$ cat src/rtl/edge_counter_mc.sv
// edge_counter_mc: per-channel synchronised edge counter with capture/ack.
// Optional build macro EDGE_CNT_SAT_EN: counters saturate instead of wrap.
module edge_counter_mc #(
    parameter int CH          = 4,
    parameter int W           = 12,
    parameter int SYNC_STAGES = 2,
    parameter int EDGE        = 0
) (
    input  logic            clk,
    input  logic            rst_n,
    input  logic [CH-1:0]   sig_in,
    input  logic [CH-1:0]   enb,
    input  logic [CH-1:0]   cap_ack,
    output logic [CH*W-1:0] cnt,
    output logic [CH*W-1:0] cap,
    output logic [CH-1:0]   cap_valid,
    output logic [CH-1:0]   cap_ovf,
    output logic [CH-1:0]   cap_ovr,
    output logic [CH-1:0]   ovf
);
    localparam logic [W-1:0] ONE = {{(W-1){1'b0}}, 1'b1};

    genvar i;
    for (i = 0; i < CH; i++) begin : g_ch
        logic [SYNC_STAGES-1:0] sync_q;
        logic                   hist_q;
        logic                   enb_d;
        logic                   pulse;
        logic                   closing;
        logic [W-1:0]           cnt_q;
        logic [W-1:0]           cap_q;
        logic                   ovf_q;
        logic                   cap_valid_q;
        logic                   cap_ovf_q;
        logic                   cap_ovr_q;

        // synchroniser chain, edge history flop and delayed enable
        always_ff @(posedge clk or negedge rst_n) begin
            if (!rst_n) begin
                sync_q <= '0;
                hist_q <= 1'b0;
                enb_d  <= 1'b0;
            end else begin
                sync_q <= {sync_q[SYNC_STAGES-2:0], sig_in[i]};
                hist_q <= sync_q[SYNC_STAGES-1];
                enb_d  <= enb[i];
            end
        end

        if (EDGE == 1) begin : g_fall
            assign pulse = ~sync_q[SYNC_STAGES-1] & hist_q;
        end else if (EDGE == 2) begin : g_both
            assign pulse = sync_q[SYNC_STAGES-1] ^ hist_q;
        end else begin : g_rise
            assign pulse = sync_q[SYNC_STAGES-1] & ~hist_q;
        end

        assign closing = enb_d & ~enb[i];

        // live count and window overflow flag; cleared whenever enable is low
        always_ff @(posedge clk or negedge rst_n) begin
            if (!rst_n) begin
                cnt_q <= '0;
                ovf_q <= 1'b0;
            end else if (!enb[i]) begin
                cnt_q <= '0;
                ovf_q <= 1'b0;
            end else if (pulse) begin
                if (&cnt_q) begin
                    ovf_q <= 1'b1;
`ifdef EDGE_CNT_SAT_EN
                    cnt_q <= cnt_q;
`else
                    cnt_q <= '0;
`endif
                end else begin
                    cnt_q <= cnt_q + ONE;
                end
            end
        end

        // capture on falling enable; a new capture beats a same-cycle ack
        always_ff @(posedge clk or negedge rst_n) begin
            if (!rst_n) begin
                cap_q       <= '0;
                cap_valid_q <= 1'b0;
                cap_ovf_q   <= 1'b0;
                cap_ovr_q   <= 1'b0;
            end else if (closing) begin
                cap_q       <= cnt_q;
                cap_ovf_q   <= ovf_q;
                cap_valid_q <= 1'b1;
                if (cap_valid_q && !cap_ack[i]) begin
                    cap_ovr_q <= 1'b1;
                end
            end else if (cap_ack[i]) begin
                cap_valid_q <= 1'b0;
            end
        end

        assign cnt[i*W +: W] = cnt_q;
        assign cap[i*W +: W] = cap_q;
        assign cap_valid[i]  = cap_valid_q;
        assign cap_ovf[i]    = cap_ovf_q;
        assign cap_ovr[i]    = cap_ovr_q;
        assign ovf[i]        = ovf_q;
    end

endmodule

$ cat config.mk
export PLATFORM = ihp-sg13g2
export DESIGN_NAME = edge_counter_mc
export DESIGN_NICKNAME = d
export VERILOG_FILES = /design/src/rtl/edge_counter_mc.sv
export SDC_FILE = /design/constraint.sdc
export NUM_CORES = 1
export LEC_CHECK = 0
export ABC_CLOCK_PERIOD_IN_PS = 1500
export BUFFER_PORTS_ARGS = -buffer_cell sg13g2_buf_2
export CAP_MARGIN = 20
export CORE_UTILIZATION = 30
export CTS_CLUSTER_SIZE = 6
export DETAILED_ROUTE_END_ITERATION = 6
export SLEW_MARGIN = 5
export SYNTH_ARGS = -nofsm -noshare
export SYNTH_HDL_FRONTEND = slang
export SYNTH_SLANG_ARGS = --single-unit
$ cat constraint.sdc
create_clock -name clk -period 1.5 [get_ports clk]
set_clock_uncertainty 0.15 [all_clocks]
set_input_delay 0.15 -clock clk [delete_from_list [all_inputs] [get_ports clk]]
set_output_delay 0.15 -clock clk [all_outputs]
set_load 0.02 [all_outputs]
# After elaboration in Yosys (flattened, before gate mapping)
# Cells that the tools add are included.
[totals]
reg_bits = 128
in_bits = 14
output_inout_bits = 112
[classes]
add_sub_neg = 4
eq_ne = 8
muxes = 32
bitwise = 16
reduce_logical = 24
[op_table]
columns = ["cell", "n"]
rows = [
  ["$mux W12", 12],
  ["$add A12 B1 Y12 const B", 4],
  ["$reduce_and A12 Y1", 4],
  ["$mux W1", 20],
  ["$ne A2 B1 Y1 const B", 8],
  ["$reduce_and A2 Y1", 8],
  ["$and A1 B1 Y1", 8],
  ["$not A1 Y1", 8],
  ["$reduce_bool A2 Y1", 4],
  ["$logic_and A1 B1 Y1", 4],
  ["$logic_not A1 Y1", 4],
]

# Longest topological paths before layout
# Gate-level depths: netlist of run 1.
[logic_depth]
ltp_word = 4
ltp_mapped = 6
depth_no_buf = 4

# Worst setup path before layout of run 1
# Ideal clock, no wire load.
[synth_timing]
path_type = "flip-flop to flip-flop"
start = "register g_ch[1].cnt_q[0]"
end = "register g_ch[1].cnt_q[11]"
setup_ns = 0.122
arrival_ns = 0.956
required_ns = 1.228
slack_ns = 0.272
path_stages_with_launch = 5
n_path_buf = 0
cell_sequence = "dfrbpq_1 -> nand3_1 -> nor3_1 -> and4_1 -> mux2_1"
[synth_via]
elab_chain_cells = 4
elab_cells_between_ends = 5
cone_classes = "1 x add/sub; 3 x mux; 1 x reduce/logical"
[synth_lines]
columns = ["element", "line_no", "source"]
rows = [
  ["from (decl)", "30", "logic [W-1:0] cnt_q;"],
  ["from (signal assigned)", "77", "cnt_q <= cnt_q + ONE;"],
  ["$add A12 B1 Y12 / $reduce_and A12 Y1 (equally long branches)", "77, 69", ""],
  ["$mux W12 *", "69", "if (&cnt_q) begin"],
  ["$mux W12 *", "68", "end else if (pulse) begin"],
  ["$mux W12 *", "65", "end else if (!enb[i]) begin"],
]
# Mark *: on every way between the ends. The rest lies on a longest branch, timed or not. The select of a mux whose other input is x is not followed.
# A chain may end at the register's enable or synchronous reset.

# Worst setup path after layout of run 1
[layout_timing]
start = "register g_ch[0].cnt_q[5]"
end = "register g_ch[0].cnt_q[11]"
[layout_via]
elab_chain_cells = 4
elab_cells_between_ends = 5
cone_classes = "1 x add/sub; 3 x mux; 1 x reduce/logical"
[layout_lines]
columns = ["element", "line_no"]
rows = [
  ["from (decl)", "30"],
  ["from (signal assigned)", "77"],
  ["$add A12 B1 Y12 / $reduce_and A12 Y1 (equally long branches)", "77, 69"],
  ["$mux W12 *", "69"],
  ["$mux W12 *", "68"],
  ["$mux W12 *", "65"],
]
# Marks and branches as above.

==> impl_metrics.py, run 1 <==
metrics = {
    "sta": {
        "drv_slew": 0,
        "tightest_slew_ns": 0.272,
        "drv_fanout": 1,
        "min_period_ns": 1.27,
        "hold_viol": 0,
        "relSlewSlack_pct": 89.1,
        "rsz0062_at_grt": "no",
        "min_period_over_period_pct": 85.0,
        "whs_ns": 0.0343,
        "clock.fmax_mhz": 785,
        "setup_violations": 0,
        "setup-tns-final_ns": 0,
    },
    "detailed_routing": {
        "first_pass_iters": 4,
        "drtIter0Drc": 159,
        "wl_mm": 19.1,
        "routed-via-count": 3755,
        "drc_errors": 0,
        "ant_nets": 0,
        "wl_per_cell_um": 30.0,
        "via_per_inst": 5.91,
    },
    "yosys": {
        "ys_ff_latch": 128,
        "synth_cells": 440,
        "yosysMostFrequentCell": "dfrbpq_1",
        "ys_warn_count": 1,
        "syn_nets": 454,
        "yosysSeqAreaShare_pct": 64.7,
        "ys_types": 26,
        "yosysTopAreaCellShare_pct": 64.7,
        "synth_commonest_cells": "dfrbpq_1 (128), mux2_1 (49), and2_1 (32)",
        "ys.flop_type": "dfrbpq_1",
        "synth.area.top_cells": "dfrbpq_1 (65%), mux2_1 (9.2%), and2_1 (3.0%)",
        "syn_avg_cell_area_um2": 22.0,
        "synth_top_area_cell": "dfrbpq_1",
        "syn-cell-area_mm2": 0.00969,
    },
    "global_route": {
        "grt_pass1_wl_mm": 29.5,
        "grt_use_total_pct": 5.63,
        "grt_pass1_vias": 4143,
        "grt_max_degree": 17,
        "antenna_found_initial": 0,
        "grt_overflow_total": 0,
    },
    "place": {
        "place_area_mm2": 0.0109,
        "hpwl_mm": 14.1,
        "gp_congestion": 0.513,
        "place_inst": 574,
        "portBuffers": 125,
    },
    "pwr": {
        "power.density_mw_per_mm2": 746,
        "p_leak_nw": 1290,
        "ir_drop_uv": 11100,
        "fin_total_pwr_w": 0.00938,
    },
    "setup_path": {
        "r2r-start": "g_ch[0].cnt_q[5]",
        "cp-start-kind": "register",
        "crit_fanout": 5,
        "r2r_slack_ns": 0.23,
        "crit_arrival_ns": 1.37,
        "cp-endpoint": "g_ch[0].cnt_q[11]",
        "crit_path_start": "g_ch[0].cnt_q[5]",
        "worstPathRequired_ns": 1.59,
        "r2r_cells": 4,
        "critPathCaptureType": "register",
        "reg2reg_to": "g_ch[0].cnt_q[11]",
        "path_class": "register to register",
    },
    "clock_network": {
        "clkTransAtPathRegs_ns": 0.03,
        "clk_latency_ns": 0.36,
        "cts_root_buffer": "buf_8",
        "cts_setup_buffers": 0,
        "cts_buffers": 49,
        "cts_max_level": 5,
        "post_cts_resized": 0,
        "clockBufferDepth": 3,
        "ctsHoldBuffers": 12,
        "clock_sinks": 128,
        "cts_tree": "done",
    },
    "floorplan": {
        "start_util_pct": 30.5,
        "die_area_mm2": 0.0461,
        "row_count": 47,
        "core-area_mm2": 0.0318,
        "ioPinCount": 126,
        "tap_cells": 0,
        "die_h_um": 215,
        "die_w_um": 215,
    },
    "flow_run": {
        "drv_cap": 0,
    },
    "cells_and_area": {
        "design_area_mm2": 0.0126,
        "syn2layout_area_growth_pct": 29.8,
        "final_cells": 635,
        "nets": 651,
        "drive_above_1_share_pct": 29.0,
        "antenna_cells_inserted": 0,
    },
    "status": {
        "status": "finished with violations",
        "violations": "fanout limit",
    },
    "worst_hold_path": {
        "hp-class": "input pin to asynchronous set/reset pin",
    },
}
cell usage in the layout (no fill, tap or decap), types with 15 or more instances in the layout:
cell type	n
buf_1	33
mux2_1	49
and2_1	32
buf_2	130
buf_8	33
dfrbpq_1	128
o21ai_1	17
nor2_1	27
nand2_1	29
xor2_1	17
inv_1	15
xnor2_1	19
buf_16	16
sequential cells by signal, indices dropped and copies added, names as in the netlist:
register,cells
g_ch.sync_q,8
g_ch.cnt_q,48
g_ch.cap_q,48
g_ch.cap_ovr_q,4
g_ch.enb_d,4
g_ch.hist_q,4
g_ch.ovf_q,4
g_ch.cap_ovf_q,4
g_ch.cap_valid_q,4
critical path, stage by stage, from the launching register on:
cell and delay [ns]:
dfrbpq_1 0.23, nand4_1 0.26, nor3_2 0.15, nand4_1 0.19
mux2_1 0.17
report_power, final:
| group | total, W | switching, W | internal (W) |
|---|---|---|---|
| Combinational | 0.000266 | 0.000149 | 0.000117 |
| Clock | 0.00442 | 0.00127 | 0.00315 |
| Sequential | 0.00469 | 0.0000271 | 0.00467 |
| Total | 0.00938 | 0.00145 | 0.00794 |
final cells by class:
class,count,area (um^2)
clock buffer,49,1500
fill,1931,19200
inverter,15,81.6
multi-input combinational,267,3100
sequential,128,6270
timing repair buffer,176,1630
through the flow:
| step | worst slack (ns) | utilization [%] |
|---|---|---|
| finish | 0.226 | 39.6 |
| floorplan | 0.272 | - |
| global route | 0.147 | 39.6 |
| CTS | 0.233 | 39.6 |
| detailed placement | 0.233 | 34.2 |
| global placement | 0.289 | 34.2 |
kinds of logic (layout without fill, tap and decap cells):
| kind of cell | count (synthesis) | after routing | synth area share, % |
|---|---|---|---|
| mux | 50 | 50 | 9.38 |
| flops | 128 | 128 | 64.7 |
| xor+xnor | 36 | 36 | 5.39 |
| simple gates | 156 | 156 | 14.8 |
| compound gates | 25 | 25 | 2.45 |
| buf+inv | 45 | 240 | 3.33 |
how the worst min path moves through the flow:
stage,start,to,slack (ns),cells after the start
after floorplan,enb[0],g_ch[0].enb_d,0.03,0
after global placement,g_ch[2].sync_q[0],g_ch[2].sync_q[1],0.03,0
after detailed placement,g_ch[2].sync_q[0],g_ch[2].sync_q[1],0.03,0
after CTS,g_ch[3].sync_q[0],g_ch[3].sync_q[1],0.04,0
after global routing,rst_n,g_ch[1].cnt_q[5],0.05,2
final,rst_n,g_ch[1].cnt_q[5],0.03,2
routing by layer:
layer	routed length, um	part of all wire [%]	track usage, %	vias to the layer above
Metal5	0	0	0	-
Metal4	36	0.19	0	0
Metal3	8180	43	8.81	13
Metal2	10800	57	14.2	1775
Metal1	-	-	-	1967
No activity file was read; power rests on OpenSTA's default activity.
==> run 2, diff against run 1 <==
--- a/config.mk
+++ b/config.mk
@@ -5,7 +5,7 @@
 export SDC_FILE = /design/constraint.sdc
 export NUM_CORES = 1
 export LEC_CHECK = 0
-export ABC_CLOCK_PERIOD_IN_PS = 1500
+export ABC_CLOCK_PERIOD_IN_PS = 1050
 export BUFFER_PORTS_ARGS = -buffer_cell sg13g2_buf_2
 export CAP_MARGIN = 20
 export CORE_UTILIZATION = 30
==> constraint.sdc (replaced) <==
create_clock -name clk -period 1.05 [get_ports clk]
set_clock_uncertainty 0.15 [all_clocks]
set_input_delay 0.105 -clock clk [delete_from_list [all_inputs] [get_ports clk]]
set_output_delay 0.105 -clock clk [all_outputs]
set_load 0.02 [all_outputs]
==> impl_metrics.py, run 2 (synthesis results as in run 1) <==
metrics = {
    "status": {
        "status": "finished with violations",
        "violations": "fanout limit, setup timing",
    },
    "cells_and_area": {
        "drive_above_1_share_pct": 42.1,
        "final_cells": 769,
        "nets": 778,
        "layout_common_cells": "buf_2 (123), buf_8 (96), buf_1 (91)",
        "antenna_cells_inserted": 0,
        "layout_commonest_cell": "buf_2",
        "top_regs": "g_ch.cap_q x48, g_ch.cnt_q x48, g_ch.sync_q x8",
        "syn2layout_area_growth_pct": 56.1,
    },
    "sta": {
        "tightest_slew_ns": 0.267,
        "worst_slack_ns": -0.0803,
        "min_period_ns": 1.13,
        "drv_fanout": 1,
        "drv_slew": 0,
        "min_period_over_period_pct": 108,
        "setup_violations": 23,
        "clock.fmax_mhz": 885,
        "hold_viol": 0,
        "relSlewSlack_pct": 89.4,
        "setup-tns-final_ns": -0.683,
        "rsz0062_at_grt": "yes",
    },
    "pwr": {
        "p_leak_nw": 1200,
        "fin_total_pwr_w": 0.0137,
        "ir_drop_uv": 8510,
        "power.density_mw_per_mm2": 904,
    },
    "clock_network": {
        "cts_root_buffer": "buf_8",
        "clock_sinks": 128,
        "cts_max_level": 5,
        "clockBufferDepth": 3,
        "cts_buffers": 49,
        "clk_latency_ns": 0.38,
        "cts_tree": "done",
        "clkTransAtPathRegs_ns": 0.02,
    },
    "place": {
        "gp_congestion": 0.496,
        "place_ws_ns": -0.149,
        "hpwl_mm": 14.9,
        "portBuffers": 125,
        "place_inst": 646,
    },
    "detailed_routing": {
        "wl_per_cell_um": 27.6,
        "via_per_inst": 5.39,
        "drtIter0Drc": 154,
        "ant_nets": 0,
        "routed-via-count": 4142,
        "drc_errors": 0,
        "wl_mm": 21.2,
        "first_pass_iters": 4,
    },
    "setup_path": {
        "path_class": "register to register",
        "r2r_slack_ns": -0.08,
        "critPathCaptureType": "register",
        "crit_arrival_ns": 1.24,
        "worstPathRequired_ns": 1.16,
        "r2r_cells": 5,
        "reg2reg_to": "g_ch[0].cnt_q[9]",
        "crit_fanout": 3,
        "r2r-start": "g_ch[0].cnt_q[2]",
        "cp-start-kind": "register",
    },
    "floorplan": {
        "row_count": 47,
        "die_area_mm2": 0.0461,
        "die_w_um": 215,
        "start_util_pct": 30.5,
        "tap_cells": 0,
        "core-area_mm2": 0.0318,
        "ioPinCount": 126,
        "die_h_um": 215,
    },
    "global_route": {
        "grt_pass1_wl_mm": 31.3,
        "grt_use_total_pct": 5.98,
        "grt_overflow_total": 0,
        "antenna_found_initial": 0,
        "grt_max_degree": 17,
        "grt_pass1_vias": 4448,
    },
    "flow_run": {
        "drv_cap": 0,
    },
    "worst_hold_path": {
        "hp-class": "input pin to asynchronous set/reset pin",
    },
}
-- run 2: final cells by class --
cell class	count	area [um^2]
multi-input combinational	267	3300
fill	1761	16700
timing repair buffer	303	3850
clock buffer	56	1550
inverter	15	81.6
sequential	128	6340
-- run 2: routing by layer --
layer | up-vias | wire length, um | global-route usage [%]
Metal5 | - | 0 | 0
Metal4 | 0 | 129 | 0
Metal1 | 2222 | - | -
Metal2 | 1894 | 12600 | 15.5
Metal3 | 26 | 8520 | 9.02
-- run 2: worst max-delay path by stage --
stage / from / endpoint / slack, ns / depth (start not counted)
global placement: g_ch[0].cnt_q[2] / g_ch[0].cnt_q[10] / -0.06 / 5
finish: g_ch[0].cnt_q[2] / g_ch[0].cnt_q[9] / -0.08 / 5
floorplan: g_ch[3].cnt_q[2] / g_ch[3].cnt_q[11] / -0.13 / 4
global route: g_ch[0].cnt_q[5] / g_ch[0].cnt_q[8] / -0.15 / 5
CTS: g_ch[0].cnt_q[5] / g_ch[0].cnt_q[8] / -0.08 / 5
detailed placement: g_ch[0].cnt_q[2] / g_ch[0].cnt_q[8] / -0.15 / 5
-- run 2: critical path: stages (launching register included) --
cell      delay (ns)
dfrbpq_2        0.19
buf_8           0.07
nand3_1         0.15
nor4_2          0.21
xor2_1          0.14
and2_1          0.10
-- run 2: per-stage QoR --
| stage | area, um^2 | util, % | hold WS, ns |
|---|---|---|---|
| global placement | 11600 | 36.5 | 0.0359 |
| detailed placement | 11600 | 36.5 | 0.0342 |
| finish | 15100 | 47.6 | 0.0280 |
| global route | 15100 | 47.6 | 0.00744 |
| CTS | 14100 | 44.2 | 0.0220 |
| floorplan | 9800 | - | -0.0128 |
-- run 2: what timing repair did --
item                                   CTS  global route
setup endpoints to repair               48            80
setup buffers                           12            39
gates resized for setup                 73            92
pin swaps                               15            20
endpoints found under the hold margin   44             3
hold buffers                            15             3
-- run 2: power breakdown --
part	internal [W]	switching (W)	total (W)
sequential	0.00668	0.0000348	0.00671
combinational	0.000273	0.000249	0.000522
clock	0.00459	0.00185	0.00644
total	0.0115	0.00213	0.0137
==> run 3, diff against run 2 <==
--- a/config.mk
+++ b/config.mk
@@ -6,11 +6,11 @@
 export NUM_CORES = 1
 export LEC_CHECK = 0
 export ABC_CLOCK_PERIOD_IN_PS = 1050
-export BUFFER_PORTS_ARGS = -buffer_cell sg13g2_buf_2
 export CAP_MARGIN = 20
 export CORE_UTILIZATION = 30
 export CTS_CLUSTER_SIZE = 6
 export DETAILED_ROUTE_END_ITERATION = 6
+export DONT_BUFFER_PORTS = 1
 export SLEW_MARGIN = 5
 export SYNTH_ARGS = -nofsm -noshare
 export SYNTH_HDL_FRONTEND = slang
==> impl_metrics.py, run 3 (synthesis results as in run 1) <==
metrics = {
    "status": {
        "status": "finished with violations",
        "violations": "hold timing, fanout limit, setup timing",
    },
    "sta": {
        "tightest_slew_ns": 0.180,
        "hold_viol": 144,
        "rsz0062_at_grt": "yes",
        "setup-tns-final_ns": -0.528,
        "clock.fmax_mhz": 885,
        "whs_ns": -0.384,
        "setup_violations": 19,
        "min_period_over_period_pct": 108,
        "worst_slack_ns": -0.0803,
        "drv_slew": 0,
        "drv_fanout": 1,
        "relSlewSlack_pct": 92.8,
        "min_period_ns": 1.13,
    },
    "setup_path": {
        "cpPeakStageDelay_ns": 0.18,
        "crit_fanout": 3,
        "crit_arrival_ns": 1.23,
        "cp.buffers_inverters": 1,
        "cp_cell_sequence": "nand4_1 -> nor3_2 -> buf_2 -> nand3_1 -> mux2_1",
        "cp-start-kind": "register",
        "path_class": "register to register",
        "worstPathRequired_ns": 1.15,
        "r2r_slack_ns": -0.08,
        "critical-path-top-delay-family": "simple AND/OR/NAND/NOR gates",
        "critPathCaptureType": "register",
        "cp_slowest_cell": "dfrbpq_2",
    },
    "clock_network": {
        "cts_max_level": 5,
        "cts_buffers": 49,
        "clk_latency_ns": 0.37,
        "cts_tree": "done",
        "cts_root_buffer": "buf_8",
        "clock_sinks": 128,
        "clkTransAtPathRegs_ns": 0.03,
        "clockBufferDepth": 3,
    },
    "cells_and_area": {
        "multi_input_area_mm2": 0.00327,
        "regArea_mm2": 0.00633,
        "fillers": 1893,
        "top_regs": "g_ch.cap_q x48, g_ch.cnt_q x48, g_ch.sync_q x8",
        "drive_above_1_share_pct": 26.9,
        "layout_common_cells": "dfrbpq_1 (98), buf_1 (72), mux2_1 (49)",
        "utilization_pct": 39.6,
        "layout_commonest_cell": "dfrbpq_1",
        "syn2layout_area_growth_pct": 30.0,
        "antenna_cells_inserted": 0,
        "nets": 605,
    },
    "detailed_routing": {
        "via_per_inst": 6.00,
        "ant_nets": 0,
        "drtIter0Drc": 115,
        "routed-via-count": 3592,
        "wl_mm": 18.6,
        "first_pass_iters": 4,
        "wl_per_cell_um": 31.0,
        "wl_metal3_mm": 7.87,
        "wl_metal4_um": 249,
        "metal2Wirelength_mm": 10.5,
        "drc_errors": 0,
    },
    "global_route": {
        "grt_max_degree": 129,
        "grt_use_total_pct": 5.39,
        "antenna_found_initial": 0,
        "grt_pass1_vias": 3846,
        "grt_overflow_total": 0,
        "grt_pass1_wl_mm": 28.2,
    },
    "worst_hold_path": {
        "hp-class": "input pin to register",
    },
    "pwr": {
        "fin_total_pwr_w": 0.0135,
        "p_leak_nw": 1300,
        "power.density_mw_per_mm2": 1070,
        "ir_drop_uv": 10900,
    },
    "floorplan": {
        "ioPinCount": 126,
        "die_h_um": 215,
        "tap_cells": 0,
        "die_w_um": 215,
        "row_count": 47,
        "die_area_mm2": 0.0461,
        "core-area_mm2": 0.0318,
        "start_util_pct": 30.5,
    },
    "place": {
        "gp_congestion": 0.498,
        "hpwl_mm": 12.9,
        "portBuffers": 0,
    },
    "flow_run": {
        "drv_cap": 0,
    },
}
## run 3: cell types whose count changed in the layout (fill, tap and decap cells not counted), sizes merged
| cell | change |
|---|---|
| buf | -167 |
| dlygate4sd3 | -3 |
## run 3: area by class of cell
cell class / instances / area share [%]
Clock buffer: 59 / 12.5
Inverter: 15 / 0.677
Multi-Input combinational cell: 267 / 26.0
Sequential cell: 128 / 50.2
Timing Repair Buffer: 130 / 10.6
## run 3: layer usage
metal	track usage, %	share of wire [%]	vias to the layer above
Metal5	0	0.038	-
Metal4	0.0479	1.3	2
Metal3	8.47	42	45
Metal2	13.5	56	1660
Metal1	-	-	1885
## run 3: report_power, final
group          total, W  internal [W]  switching (W)
combinational  0.000266      0.000146       0.000120
sequential      0.00674       0.00668      0.0000600
clock           0.00645       0.00461        0.00183
total            0.0135        0.0114        0.00201
## run 3: per-stage QoR
step | cell area (um^2) | instances | setup WS, ns | hold slack [ns]
2_1_floorplan | 9800 | 440 | -0.131 | -0.0128
3_3_place_gp | 10300 | 507 | -0.0378 | -0.0126
3_5_place_dp | 10300 | 507 | -0.0970 | -0.0126
4_1_cts | 12200 | 586 | -0.0522 | -0.401
5_1_grt | 12600 | 599 | -0.141 | -0.434
6_report | 12600 | 599 | -0.0803 | -0.384
## run 3: worst paths after layout
| path | startpoint | endpoint | cells after the start |
|---|---|---|---|
| setup / recovery | g_ch[3].cnt_q[2] | g_ch[3].cnt_q[8] | 5 |
| hold / removal | enb[0] | g_ch[0].enb_d | 0 |
| setup reg to reg | g_ch[3].cnt_q[2] | g_ch[3].cnt_q[8] | 5 |
| hold reg to reg | g_ch[2].sync_q[0] | g_ch[2].sync_q[1] | 0 |
| max in group asynchronous | rst_n | g_ch[0].cnt_q[11] | 0 |
| min in group asynchronous | rst_n | g_ch[2].sync_q[1] | 0 |
## run 3: timing repair
action | 4_1_cts | 5_1_grt
hold buffers | 14 | 1
hold endpoints to repair | 209 | 152
pin swaps | 8 | 22
gates resized for setup | 19 | 57
setup endpoints to repair | 29 | 81
setup buffers | 6 | 12
